[config.mk]
export PLATFORM = asap7
export DESIGN_NAME = uart_rxd
export DESIGN_NICKNAME = d
export VERILOG_FILES = /design/src/rtl/uart_pkg.sv /design/src/rtl/uart_sync2.sv /design/src/rtl/uart_rxd.sv
export SDC_FILE = /design/constraint.sdc
export NUM_CORES = 1
export LEC_CHECK = 0
export BUFFER_PORTS_ARGS = -buffer_cell BUFx3_ASAP7_75t_R
export CAP_MARGIN = 10
export CORE_ASPECT_RATIO = 1.75
export CORE_MARGIN = 1
export CORE_UTILIZATION = 54
export CORNER = WC
export DETAILED_ROUTE_END_ITERATION = 10
export PLACE_DENSITY = 0.82
export SYNTH_ARGS = -nofsm -noshare
export SYNTH_HDL_FRONTEND = slang
export SYNTH_HIERARCHICAL = 1
export SYNTH_MINIMUM_KEEP_SIZE = 0
export SYNTH_SLANG_ARGS = --single-unit
[constraint.sdc]
# times in ps, capacitances in fF
create_clock -name clk -period 420 [get_ports clk]
set_input_delay 63 -clock clk [delete_from_list [all_inputs] [get_ports clk]]
set_output_delay 63 -clock clk [all_outputs]
set_load 0.5 [all_outputs]
[src/rtl/uart_pkg.sv]
// Shared UART definitions: state encoding, frame constants and baud divider math
// common to the uart_rxd / uart_txd pair.
package uart_pkg;

    typedef enum logic [2:0] {
        IDLE,
        START,
        DATA,
        STOP,
        BREAK
    } state_t;

    localparam int DATA_BITS = 8;
    localparam int STOP_BITS = 1;

    // Clocks per bit; integer division, so the link tolerates the truncation error.
    function automatic int baud_div(input int clock_hz, input int baud);
        return clock_hz / baud;
    endfunction

    function automatic int baud_half(input int div);
        return div / 2;
    endfunction

endpackage

[src/rtl/uart_sync2.sv]
// Two-flop synchroniser for an asynchronous single-bit input; reset value
// chosen by the instantiator so the output matches the line's idle level.
module uart_sync2 #(
    parameter logic RESET_VAL = 1'b1
) (
    input  logic clk,
    input  logic rst_n,
    input  logic d,
    output logic q
);

    logic meta;

    always_ff @(posedge clk) begin
        if (!rst_n) begin
            meta <= RESET_VAL;
            q    <= RESET_VAL;
        end else begin
            meta <= d;
            q    <= meta;
        end
    end

endmodule

[src/rtl/uart_rxd.sv]
// UART receiver: 8 data bits MSB first, one stop bit. Samples the synchronised
// line at bit centres and strobes valid (good frame) or frame_err (stop low).
module uart_rxd
    import uart_pkg::*;
#(
    parameter int CLOCK_FREQUENCY = 100_000_000,
    parameter int BAUD_RATE       = 115_200
) (
    input  logic       clk,
    input  logic       rst_n,
    input  logic       rxd,
    output logic [7:0] q,
    output logic       valid,
    output logic       frame_err,
    output logic       busy
);

    // DIV below 4 is unsupported: HALF-1 would not leave room for the start check.
    localparam int DIV  = baud_div(CLOCK_FREQUENCY, BAUD_RATE);
    localparam int HALF = baud_half(DIV);
    localparam int CW   = $clog2(DIV);
    localparam int BW   = $clog2(DATA_BITS);

    localparam logic [CW-1:0] CNT_LAST = CW'(DIV - 1);
    localparam logic [CW-1:0] CNT_MID  = CW'(HALF - 1);

    state_t                 state, state_n;
    logic [CW-1:0]          cnt, cnt_n;
    logic [BW-1:0]          bit_cnt, bit_cnt_n;
    logic [DATA_BITS-1:0]   shift_reg, shift_n;
    logic [7:0]             q_n;
    logic                   valid_n, frame_err_n;
    logic                   rx_s;

    uart_sync2 #(.RESET_VAL(1'b1)) u_sync (
        .clk   (clk),
        .rst_n (rst_n),
        .d     (rxd),
        .q     (rx_s)
    );

    always_ff @(posedge clk) begin
        if (!rst_n) begin
            state     <= IDLE;
            cnt       <= '0;
            bit_cnt   <= '0;
            shift_reg <= '0;
            q         <= 8'h00;
            valid     <= 1'b0;
            frame_err <= 1'b0;
        end else begin
            state     <= state_n;
            cnt       <= cnt_n;
            bit_cnt   <= bit_cnt_n;
            shift_reg <= shift_n;
            q         <= q_n;
            valid     <= valid_n;
            frame_err <= frame_err_n;
        end
    end

    always_comb begin
        state_n     = state;
        cnt_n       = (cnt == CNT_LAST) ? '0 : cnt + CW'(1);
        bit_cnt_n   = bit_cnt;
        shift_n     = shift_reg;
        q_n         = q;
        valid_n     = 1'b0;
        frame_err_n = 1'b0;
        case (state)
            IDLE: begin
                cnt_n = '0;
                if (!rx_s) state_n = START;
            end
            START: begin
                if (cnt == CNT_MID) begin
                    cnt_n = '0;
                    if (!rx_s) begin
                        state_n   = DATA;
                        bit_cnt_n = '0;
                    end else begin
                        state_n = IDLE;
                    end
                end
            end
            DATA: begin
                if (cnt == CNT_LAST) begin
                    shift_n   = {shift_reg[DATA_BITS-2:0], rx_s};
                    bit_cnt_n = bit_cnt + BW'(1);
                    if (bit_cnt == BW'(DATA_BITS - 1)) begin
                        state_n = STOP;
                        cnt_n   = '0;
                    end
                end
            end
            STOP: begin
                if (cnt == CNT_LAST) begin
                    cnt_n = '0;
                    if (rx_s) begin
                        q_n     = shift_reg;
                        valid_n = 1'b1;
                        state_n = IDLE;
                    end else begin
                        frame_err_n = 1'b1;
                        state_n     = BREAK;
                    end
                end
            end
            BREAK: begin
                // Held-low line must return high before another start is armed.
                cnt_n = '0;
                if (rx_s) state_n = IDLE;
            end
            default: state_n = IDLE;
        endcase
    end

    assign busy = (state != IDLE);

endmodule
# Word-level counts from Yosys, hierarchy flattened
# Cells that the tools add are included.
# W data, S select, Z words.
# word_totals
register_bits,36
elab_cells,55
out_inout_bits,11
# classes
eq_ne,14
n_mux,21
reduce_logical,9
n_addsub,2
# ops
cell,count
$mux W10,5
$pmux W10 S4,1
$mux W3,10
$pmux W3 S5,1
$ne A2 B2 Y1 const B,6
$add A10 B1 Y10 const B,1
$eq A10 B10 Y1 const B,1
$eq A10 B9 Y1 const B,1
$eq A3 B2 Y1 const B,2
$eq A3 B3 Y1 const B,2
$pmux W3 S2,1
$reduce_and A3 Y1,2
$reduce_and A6 Y1,1
$reduce_and A4 Y1,1
$add A3 B1 Y3 const B,1
$eq A3 B1 Y1 const B,1
$logic_not A3 Y1,1
$reduce_bool A3 Y1,1
$mux W1,2
$mux W2,1
$ne A2 B1 Y1 const B,1
$reduce_and A2 Y1,1
$reduce_bool A2 Y1,1
$reduce_or A2 Y1,1

# Depth between registers and ports, before layout
# Gate-level depths: netlist of run 1.
# depth
depth_word,5
depth_mapped,9
depth_no_buf,5

# Modules after synthesis
# Netlist of run 1, hierarchy kept.
# modules_own_cells
module,n_inst,area_per_inst_um2,cells_per_inst,seq_area_each_um2
uart_rxd,1,25.705,207,9.914
uart_sync2,1,0.977,6,0.583

# Worst setup path after synthesis of run 1
# No wires, ideal clock.
# synth_timing
path_kind,reg-to-reg
startpoint,register cnt[1]
endpoint,register q[3] (netlist name)
setup_ps,7.9
required_ps,412.1
slack_ps,8.7
stages_incl_launch_ff,9
arrival_time_ps,403.4
cell_sequence,DFFHQNx1 NOR3x1 AND5x1 AND3x1 BUFx6f BUFx12f NAND2x1 OA211x2 BUFx6f
# synth_lines
element,line,rtl
"start, declared",uart_rxd.sv:28,"logic [CW-1:0] cnt, cnt_n;"
"start signal, assigned",uart_rxd.sv:53,cnt <= cnt_n;

# Final worst setup path of run 1
# layout_timing
startpoint,register cnt[0]
endpoint,register cnt[9]
# layout_via
elab_chain_cells,5
word_cells_on_any_way,9
classes_between,add/sub (1); eq/ne (2); mux (6)
# layout_lines
element,line,rtl
$add A10 B1 Y10 or $eq A10 B10 Y1 (tied branches),"uart_rxd.sv:64, uart_rxd.sv:87, uart_rxd.sv:97",
$mux W10,uart_rxd.sv:64,cnt_n = (cnt == CNT_LAST) ? '0 : cnt + CW'(1);
$mux W10,uart_rxd.sv:90,if (bit_cnt == BW'(DATA_BITS - 1)) begin
$mux W10,uart_rxd.sv:87,if (cnt == CNT_LAST) begin
$pmux W10 S4 *,uart_rxd.sv:70,case (state)
# Every way passes the cells marked *; elsewhere a longest branch is shown, timed or not.
# A chain may end at the register's enable or synchronous reset.

==> impl_summary.txt, run 1 <==
----------------------------------------------------
[Drt]
  DRT antenna net count ... 0
  # DRC ... 0
  Avg WL per Cell ... 1.29 um
  Vias after detailed routing ... 1613
  Length of routed M3 wiring ... 210 um
  Detailed Routing Iterations Pass 1 ... 3
  M4 wire length ... 17 um
  DRT Wirelength ... 371 um
  Sum of routed wire segments on M2 ... 127 um
  First-iteration detailed-routing DRC count ... 28
  Vias per inst ... 5.62

[Synthesis]
  Count of synthesis-stage warnings from yosys ... 33
  Top post-synthesis cells by area ... DFFHQNx1 (39%), NAND2x1 (10%), OA211x2 (7.0%)
  Commonest register cell after synthesis ... DFFHQNx1
  Proportion of synthesized flip-flops having asynchronous set or reset ... 0
  Fraction of synthesized cell area taken by the top area cell type ... 0.393
  Total of flip-flops plus latches after synthesis ... 36
  Synthesized instance count ... 213
  Syn Std Cell Area ... 26.7 um^2
  Cell accounting for the most synthesized area ... DFFHQNx1
  Netlist cell types ... 36
  Cell with the most instances after synthesis ... DFFHQNx1
  Syn Area/Cell ... 0.125 um^2
  Part of the Yosys area used for sequential elements ... 0.393
  Cell types with the highest counts after synthesis ... DFFHQNx1 (36), INVx1 (31), NAND2x1 (31)
  Net count after synthesis ... 216

[STA]
  Setup skew after layout ... 8.74 ps
  Slew Limit Fails ... 0
  Worst-margin pin slew ... 124 ps
  Worst hold slack ... 23.6 ps
  Fin worst setup slack ... 7.34 ps
  Achievable clock frequency ... 2420 MHz
  Worst slew margin relative to its limit ... 0.613
  Final clock period utilization by the worst path ... 0.983
  Minimum clock period after layout ... 413 ps
  Count of final hold-check violations ... 0
  Total of endpoints with negative setup slack in the final report ... 0
  Total negative slack ... 0 ps
  Setup repair after global routing missed its margin ... no

[Critical path]
  Maximum fanout count along the critical path ... 7
  Crit-path leading delay family ... simple AND/OR/NAND/NOR gates
  Required time of the critical path ... 478 ps
  Library cell appearing most often on the critical path ... OR3x1
  Critical path cell sequence ... OR5x1, OR3x1, OR3x1, XNOR2x2, AND2x2
  Crit path DAT ... 471 ps
  Critical-path cell with the highest stage delay ... DFFHQNx1
  Bufs and invs on worst path ... 0
  Critical Path End Type ... flip-flop
  Type of the setup path with the least slack ... reg -> reg
  Largest stage delay, worst path ... 121 ps
  Startpoint types ... flip-flop

[Power and ir drop]
  Total power of the final layout ... 0.000203 W
  Worst vdd rail ir drop ... 3.86 mV
  Static Leak ... 377 nW
  PD cells ... 6960 mW/mm^2

[Job]
  Max-cap viol count ... 0

[Clock tree]
  TritonCTS buffer count ... 5
  Worst skew pair latency ... 79 ps
  Clock transition at path regs ... 52 ps
  Number of instances resized during post-cts repair ... 0
  H-tree depth ... 2
  Clock tree from TritonCTS ... built
  Maximum clock insertion buffer count ... 2
  Clk root buf ... BUFx2
  Clock sink count ... 36

[Min path]
  Classification of the worst-slack hold path ... in -> reg

[Floorplan]
  Floorplan die area ... 82.6 um^2
  Die height ... 11.3 um
  CORE AREA ... 48.1 um^2
  Top-level port count ... 14
  X dimension of the die ... 7.31 um
  Starting density of the core ... 0.555
  Number of placement rows ... 34

[Global routing]
  Maximum number of pins on one net before global-route repair ... 24
  GRT Util Overall ... 0.0619
  Grt ovf ... 0
  Global-route wire length before repair ... 655 um
  Vias in the first global route ... 1599

[Layout]
  Area growth, synth to finish ... 9.24%
  Filler Cell Count ... 269
  Fraction of layout cells with a size suffix above 1 ... 0.338
  Cell area after layout ... 29.1 um^2
  Antenna diode count ... 0
  Max reg flops ... 10
  Nets ... 221

[Place]
  Detailed placement HPWL ... 291 um
  Worst slack, placed ... 15.1 ps
  Number of input and output port buffers inserted ... 13
  Global placement routability congestion ... 0.515
  Placed Area ... 28.1 um^2

[Status]
  Run status ... completed

----------------------------------------------------
placed cells by master (no fill, tap or decap), types with 3 or more instances in the layout:
master    count
BUFx2        14
OA21x2        4
OR2x2         5
OR3x1         8
AND3x1       12
NOR2x1        7
AND2x2        7
INVx1        31
DFFHQNx1     36
OA211x2      16
BUFx3        13
AO21x1        3
NAND2x1      31
power breakdown:
| group | switching (W) | internal (W) | leakage [nW] | total [W] |
|---|---|---|---|---|
| registers | 0.00000742 | 0.0000857 | 92.4 | 0.0000932 |
| clock network | 0.0000272 | 0.0000264 | 15.0 | 0.0000537 |
| logic | 0.0000274 | 0.0000283 | 270 | 0.0000560 |
tightest hold or removal path, cell delays in order:
cell,delay [ps]
BUFx2,23
BUFx3,25
INVx2,10
NAND2x2,9
through the flow:
step	utilization	cells
4_1_cts	0.605	286
3_5_place_dp	0.585	277
6_report	0.606	287
3_3_place_gp	0.585	277
5_1_grt	0.606	287
2_1_floorplan	-	213
path summary, 6_finish.rpt:
kind | start | to | slack (ps) | cells past startpoint
min reg2reg | u_sync/meta | u_sync/q | 75 | 1
max reg2reg | cnt[0] | cnt[9] | 7 | 5
min | rxd | u_sync/meta | 24 | 4
max | cnt[0] | cnt[9] | 7 | 5
logic make-up (layout without fill, tap and decap cells):
logic type,Yosys count,count (layout),synth area share
simple gates,83,83,0.291
compound gates,33,33,0.154
flops,36,36,0.393
buf+inv,58,64,0.144
xor+xnor,3,3,0.0180
layout make-up:
cell class,count,area (um^2),area share
clock buffer,7,0.773,0.0265
clock inverter,1,0.102,0.00350
inverter,32,1.41,0.0485
multi-input combinational,119,12.3,0.424
sequential,36,10.5,0.360
tap,68,1.98,0.0680
timing repair buffer,24,2.03,0.0695
metal layers:
| layer | global-route usage | share of wire |
|---|---|---|
| M2 | 0.113 | 0.34 |
| M3 | 0.140 | 0.57 |
| M4 | 0.0168 | 0.046 |
| M5 | 0.0280 | 0.038 |
| M6 | 0 | 0 |
| M7 | 0 | 0 |
repair_timing:
item / 4_1_cts / 5_1_grt
setup buffers: 0 / 1
hold endpoints to repair: 1 / 0
endpoints found under the setup margin: 0 / 1
hold buffers: 1 / 0
Power figures use the tool's default switching activity.
==> run 2, diff against run 1 <==
- CORE_UTILIZATION: 54 -> 30
- PLACE_DENSITY: 0.82 -> 0.54
==> run 2 against run 1 <==
  * Power rose by 0.11%
  * Sequential power fell by 2.4%
  * Fmax rose by 1.6%
  * Clock skew fell by 3.6 ps
  * Cell count rose by 9.4%
  * Largest power group unchanged
  * Clock power fell by 0.9%
  * Largest cell class unchanged
  * Non-clock buffer count rose by 5
==> impl_summary.txt, run 2 (synthesized netlist as in run 1, its figures left out) <==
----------------------------------------------------
[STA]
  Worst-margin pin slew ... 97.2 ps (-26.7 ps)
  Total of endpoints with negative setup slack in the final report ... 0 (unchanged)
  Count of final hold-check violations ... 0 (unchanged)
  Setup skew after layout ... 5.12 ps (-3.62 ps)
  Slew Limit Fails ... 0 (unchanged)
  Worst slew margin relative to its limit ... 0.696 (+0.0836)
  Final clock period utilization by the worst path ... 0.967 (-0.0152)
  Total negative slack ... 0 ps (unchanged)
  Achievable clock frequency ... 2460 MHz (+1.6%)
  Minimum clock period after layout ... 406 ps (-6.38 ps)
  Setup repair after global routing missed its margin ... no

[Critical path]
  Largest stage delay, worst path ... 104 ps (-18 ps)
  Startpoint types ... flip-flop
  Bufs and invs on worst path ... 0 (unchanged)
  Worst R2R Setup Slack ... 14 ps (+6 ps)
  Crit-path leading delay family ... simple AND/OR/NAND/NOR gates
  Critical Path End Type ... flip-flop
  Register-to-Register Path Depth ... 5 (unchanged)
  Required time of the critical path ... 482 ps (+4 ps)
  Type of the setup path with the least slack ... reg -> reg
  Critical path cell sequence ... OR5x1, OR3x1, OR3x1, XNOR2x2, AND2x2
  Library cell appearing most often on the critical path ... OR3x1
  Critical-path cell with the highest stage delay ... DFFHQNx1
  Maximum fanout count along the critical path ... 5 (-2)
  Crit path DAT ... 468 ps (-3 ps)
  Total stage count of the critical path ... 5 (unchanged)

[Floorplan]
  Top-level port count ... 14 (unchanged)
  Number of placement rows ... 45 (+32%)
  Starting density of the core ... 0.310 (-0.244)
  CORE AREA ... 85.9 um^2 (+79%)
  X dimension of the die ... 9.13 um (+25%)
  Die height ... 14.5 um (+28%)
  Floorplan die area ... 132 um^2 (+60%)

[Global routing]
  GRT Util Overall ... 0.0410 (-0.0208)
  Global routing M3 resource utilization ... 0.0970 (-0.0433)
  M2 Use GR ... 0.0657 (-0.0470)
  Grt ovf ... 0 (unchanged)
  M4 Resource Use GR ... 0.0154 (-0.00136)
  Maximum number of pins on one net before global-route repair ... 19 (-21%)
  Global-route wire length before repair ... 691 um (+5.5%)
  Layer with the highest usage after global routing ... M3
  Vias in the first global route ... 1606 (+0.44%)

[Power and ir drop]
  Worst vdd rail ir drop ... 2.03 mV (-48%)
  Switching share of power ... 0.301 (-0.00471)
  Net switching power of the design ... 0.0000612 W (-1.4%)
  Fraction of power consumed by the clock network ... 0.262 (-0.003)
  Internal power of the cells ... 0.000141 W (+0.79%)
  Proportion of power drawn by combinational gates ... 0.290 (+0.014)
  PD cells ... 6730 mW/mm^2 (-3.3%)
  Fraction of power consumed by sequential logic ... 0.448 (-0.011)
  Static Leak ... 385 nW (+2.2%)

[Layout]
  Antenna diode count ... 0 (unchanged)
  Cell area after layout ... 30.2 um^2 (+3.5%)
  Area growth, synth to finish ... 13.1%
  Max reg flops ... 10 (unchanged)
  Nets ... 226 (+2.3%)
  Most common cell after layout, fill and taps aside ... DFFHQNx1
  Fraction of layout cells with a size suffix above 1 ... 0.353 (+0.0148)
  Commonest non-fill, non-tap cells in the layout ... DFFHQNx1 (36), INVx1 (31), NAND2x1 (31), OA211x2 (16), BUFx2 (15)

[Drt]
  DRT Wirelength ... 396 um (+6.7%)
  Avg WL per Cell ... 1.26 um (-2.4%)
  First-iteration detailed-routing DRC count ... 40 (+43%)
  Vias per inst ... 5.09 (-9.4%)
  Detailed Routing Iterations Pass 1 ... 2 (-1)
  Vias after detailed routing ... 1598 (-0.93%)
  # DRC ... 0 (unchanged)
  DRT antenna net count ... 0 (unchanged)

[Clock tree]
  TritonCTS buffer count ... 5 (unchanged)
  Number of instances resized during post-cts repair ... 0 (unchanged)
  Clock transition at path regs ... 32 ps (-20 ps)
  Maximum clock insertion buffer count ... 2 (unchanged)
  Worst skew pair latency ... 80 ps (about the same)
  H-tree depth ... 2 (unchanged)
  Clock sink count ... 36 (unchanged)
  Clk root buf ... BUFx4
  Clock tree from TritonCTS ... built

[Place]
  Number of input and output port buffers inserted ... 13 (unchanged)
  Detailed placement HPWL ... 320 um (+10%)
  Placed Area ... 29.2 um^2 (+3.9%)
  Global placement routability congestion ... 0.484 (-6.1%)

[Min path]
  Hold Crit Depth ... 2 (-2)
  Classification of the worst-slack hold path ... in -> reg

[Status]
  Run status ... completed

[Job]
  Max-cap viol count ... 0 (unchanged)

----------------------------------------------------
-- run 2: routing by layer --
metal,share of wire,vias up,wire length (um)
M1,-,703,-
M2,0.35,858,137
M3,0.58,25,230
M4,0.038,12,15
M5,0.033,0,13
M6,0,0,0
M7,0,-,0
-- run 2: path summary, 6_finish.rpt --
kind,endpoint,startpoint
worst max-delay path,cnt[9],cnt[1]
worst min-delay path,valid,rst_n
worst max register to register,cnt[9],cnt[1]
worst min register to register,u_sync/q,u_sync/meta
-- run 2: cell type report --
| cell class | count | area (um^2) |
|---|---|---|
| Fill cell | 451 | 55.8 |
| Inverter | 32 | 1.41 |
| Sequential cell | 36 | 10.5 |
| Tap cell | 90 | 2.62 |
| Multi-Input combinational cell | 119 | 12.3 |
| Timing Repair Buffer | 29 | 2.42 |
| Clock buffer | 7 | 0.787 |
| Clock inverter | 1 | 0.0729 |
-- run 2: per-stage QoR --
stage / utilization / std cells / total power [W] / hold WS [ps] / worst slack [ps]
floorplan: - / 213 / 0.000144 / 53.4 / 8.67
global placement: 0.340 / 305 / 0.000153 / 75.0 / 15.7
detailed placement: 0.340 / 305 / 0.000153 / 75.3 / 10.2
CTS: 0.351 / 314 / 0.000205 / 13.2 / 11.7
global route: 0.351 / 314 / 0.000211 / 10.8 / 2.71
finish: 0.351 / 314 / 0.000203 / 14.9 / 13.7
-- run 2: repair_timing --
| item | CTS | global route |
|---|---|---|
| setup buffers | 0 | 0 |
| endpoints found under the hold margin | 1 | 0 |
| hold buffers | 1 | 0 |
-- run 2: power by group through the flow --
stage	registers [W]	clock network (W)	logic [W]
after global placement	0.0000941	0	0.0000592
after detailed placement	0.0000942	0	0.0000588
after CTS	0.0000909	0.0000550	0.0000593
after global routing	0.0000913	0.0000576	0.0000621
after floorplan	0.0000919	0	0.0000521
final	0.0000910	0.0000532	0.0000589
==> run 3, diff against run 2 <==
- CORE_UTILIZATION: 30 -> 45
- PLACE_DENSITY: 0.54 -> 0.72
- REMOVE_ABC_BUFFERS: not set -> 1
==> run 3 against run 2 <==
  * Worst hold slack better by 6.4 ps
  * Sequential share of layout area increased by 1.1 points
  * Utilization increased by 16 points
  * Power is 5.5% lower
  * Critical endpoint unchanged
  * Largest power group unchanged
==> impl_summary.txt, run 3 (synthesized netlist as in run 1, its figures left out) <==
----------------------------------------------------
[Status]
  Run status ... completed

[Critical path]
  Required time of the critical path ... 478 ps (-4 ps)
  Maximum fanout count along the critical path ... 6 (+1)
  Worst R2R Setup Slack ... 11 ps (-2 ps)
  Type of the setup path with the least slack ... reg -> reg
  Crit path DAT ... 467 ps (-2 ps)
  Critical Path End Type ... flip-flop
  Largest stage delay, worst path ... 117 ps (+13 ps)
  Critical path cell sequence ... OR5x1, OR3x1, OR3x1, XNOR2x2, AND2x2
  Startpoint of the worst register-to-register path ... cnt[1]
  Capture instance of the worst register-to-register path ... cnt[9]
  Setup crit start ... cnt[1]
  Register-to-Register Path Depth ... 5 (unchanged)
  Library cell appearing most often on the critical path ... OR3x1
  Startpoint types ... flip-flop
  Capture point of the critical path ... cnt[9]
  Critical-path cell with the highest stage delay ... DFFHQNx1

[Drt]
  DRT antenna net count ... 0 (unchanged)
  Avg WL per Cell ... 1.24 um (-1.6%)
  Detailed Routing Iterations Pass 1 ... 4 (+2)
  Vias after detailed routing ... 1602 (+0.25%)
  DRT Wirelength ... 365 um (-7.8%)
  Vias per inst ... 5.45 (+7.1%)
  First-iteration detailed-routing DRC count ... 25 (-38%)
  # DRC ... 0 (unchanged)

[Global routing]
  Vias in the first global route ... 1596 (-0.62%)
  Grt ovf ... 0 (unchanged)
  GRT Util Overall ... 0.0536 (+0.0126)
  Global-route wire length before repair ... 645 um (-6.7%)
  Maximum number of pins on one net before global-route repair ... 17 (-2)

[Layout]
  Nets ... 223 (-1.3%)
  Area growth, synth to finish ... 9.56%
  Fraction of layout cells with a size suffix above 1 ... 0.341 (-0.0118)
  Commonest non-fill, non-tap cells in the layout ... DFFHQNx1 (36), INVx1 (31), NAND2x1 (31), BUFx2 (17), OA211x2 (16)
  Max reg flops ... 10 (unchanged)
  Filler-free cell count of the finished design ... 294 (-6.4%)
  Most common cell after layout, fill and taps aside ... DFFHQNx1
  Antenna diode count ... 0 (unchanged)
  Filler Cell Count ... 318 (-29%)

[STA]
  Worst-margin pin slew ... 111 ps (+13.4 ps)
  Worst slew margin relative to its limit ... 0.654 (-0.0419)
  Slew Limit Fails ... 0 (unchanged)
  Minimum clock period after layout ... 409 ps (+2.36 ps)
  Total of endpoints with negative setup slack in the final report ... 0 (unchanged)
  Achievable clock frequency ... 2450 MHz (-0.58%)
  Count of final hold-check violations ... 0 (unchanged)
  Setup skew after layout ... 7.14 ps (+2.02 ps)
  Final clock period utilization by the worst path ... 0.973 (+0.00563)
  Setup repair after global routing missed its margin ... no

[Clock tree]
  Clk root buf ... BUFx2
  H-tree depth ... 2 (unchanged)
  Clock sink count ... 36 (unchanged)
  TritonCTS buffer count ... 5 (unchanged)
  Clock transition at path regs ... 47 ps (+15 ps)
  Maximum clock insertion buffer count ... 2 (unchanged)
  Worst skew pair latency ... 77 ps (-3 ps)
  Clock tree from TritonCTS ... built

[Floorplan]
  Floorplan die area ... 95.3 um^2 (-28%)
  Starting density of the core ... 0.462 (+0.152)
  Number of placement rows ... 37 (-18%)
  Die height ... 12.2 um (-16%)
  X dimension of the die ... 7.82 um (-14%)
  CORE AREA ... 57.7 um^2 (-33%)
  Top-level port count ... 14 (unchanged)

[Power and ir drop]
  Static Leak ... 376 nW (-2.4%)
  Total power of the final layout ... 0.000192 W (-5.5%)
  Worst vdd rail ir drop ... 4.11 mV (+100%)
  PD cells ... 6560 mW/mm^2 (-2.5%)

[Min path]
  Hold wc startpoint ... rst_n
  Classification of the worst-slack hold path ... in -> reg

[Place]
  Detailed placement HPWL ... 280 um (-12%)
  Cells after DPL ... 285 (-6.6%)
  Global placement routability congestion ... 0.491 (+1.6%)
  Number of input and output port buffers inserted ... 13 (unchanged)

[Job]
  Max-cap viol count ... 0 (unchanged)

----------------------------------------------------
run 3: cell types whose count changed in the layout (fill, tap and decap cells not counted), sizes merged:
| cell | delta |
|---|---|
| BUF | -3 |
| INV | -1 |
run 3: final cells by class:
class                      count  area (um^2)  share of cell area
inverter                      32         1.41              0.0484
multi-input combinational    119         12.3               0.422
sequential                    36         10.5               0.359
timing repair buffer          26         2.17              0.0743
tap                           74         2.16              0.0738
clock buffer                   7        0.642              0.0219
run 3: metal layers:
layer	part of all wire	vias to the layer above	GRT usage	wire, um
M1	-	696	-	-
M2	0.36	856	0.0972	132
M5	0.038	0	0.0268	14
M3	0.55	36	0.115	199
M7	0	-	0	0
M6	0	0	0	0
M4	0.052	14	0.0219	19
run 3: how the worst min path moves through the flow:
stage | endpoint | slack, ps | depth (start not counted)
finish | valid | 21 | 2
global route | valid | 13 | 2
CTS | valid | 18 | 2
detailed placement | u_sync/q | 76 | 1
global placement | u_sync/q | 77 | 1
floorplan | u_sync/q | 53 | 1
run 3: stage by stage:
| step | setup WS, ps | area (um^2) | utilization | hold slack [ps] | setup TNS, ps |
|---|---|---|---|---|---|
| 2_1_floorplan | -24.6 | 24.3 | - | 53.4 | -75.5 |
| 5_1_grt | 1.53 | 29.2 | 0.506 | 12.8 | 0 |
| 3_3_place_gp | 20.2 | 28.4 | 0.493 | 77.2 | 0 |
| 4_1_cts | 9.30 | 29.2 | 0.505 | 17.9 | 0 |
| 6_report | 11.4 | 29.2 | 0.506 | 21.4 | 0 |
| 3_5_place_dp | 14.7 | 28.4 | 0.493 | 76.1 | 0 |
run 3: critical path, delay by kind of cell (launching register included):
family / cells / cell delay, ps
and+or+nand+nor: 4 / 228
DFF: 1 / 117
xor gates and xnor gates: 1 / 46
run 3: report_power, final:
| part | leakage, nW | switching (W) | total (W) | internal, W |
|---|---|---|---|---|
| clock | 9.90 | 0.0000241 | 0.0000432 | 0.0000191 |
| combinational | 274 | 0.0000278 | 0.0000563 | 0.0000282 |
| sequential | 92.4 | 0.00000654 | 0.0000923 | 0.0000857 |
| total | 376 | 0.0000585 | 0.000192 | 0.000133 |
run 3: timing repair:
action	CTS	global route
setup endpoints to repair	0	1
setup buffers	0	1
hold buffers	1	0
gates resized for setup	0	0
endpoints found under the hold margin	1	0
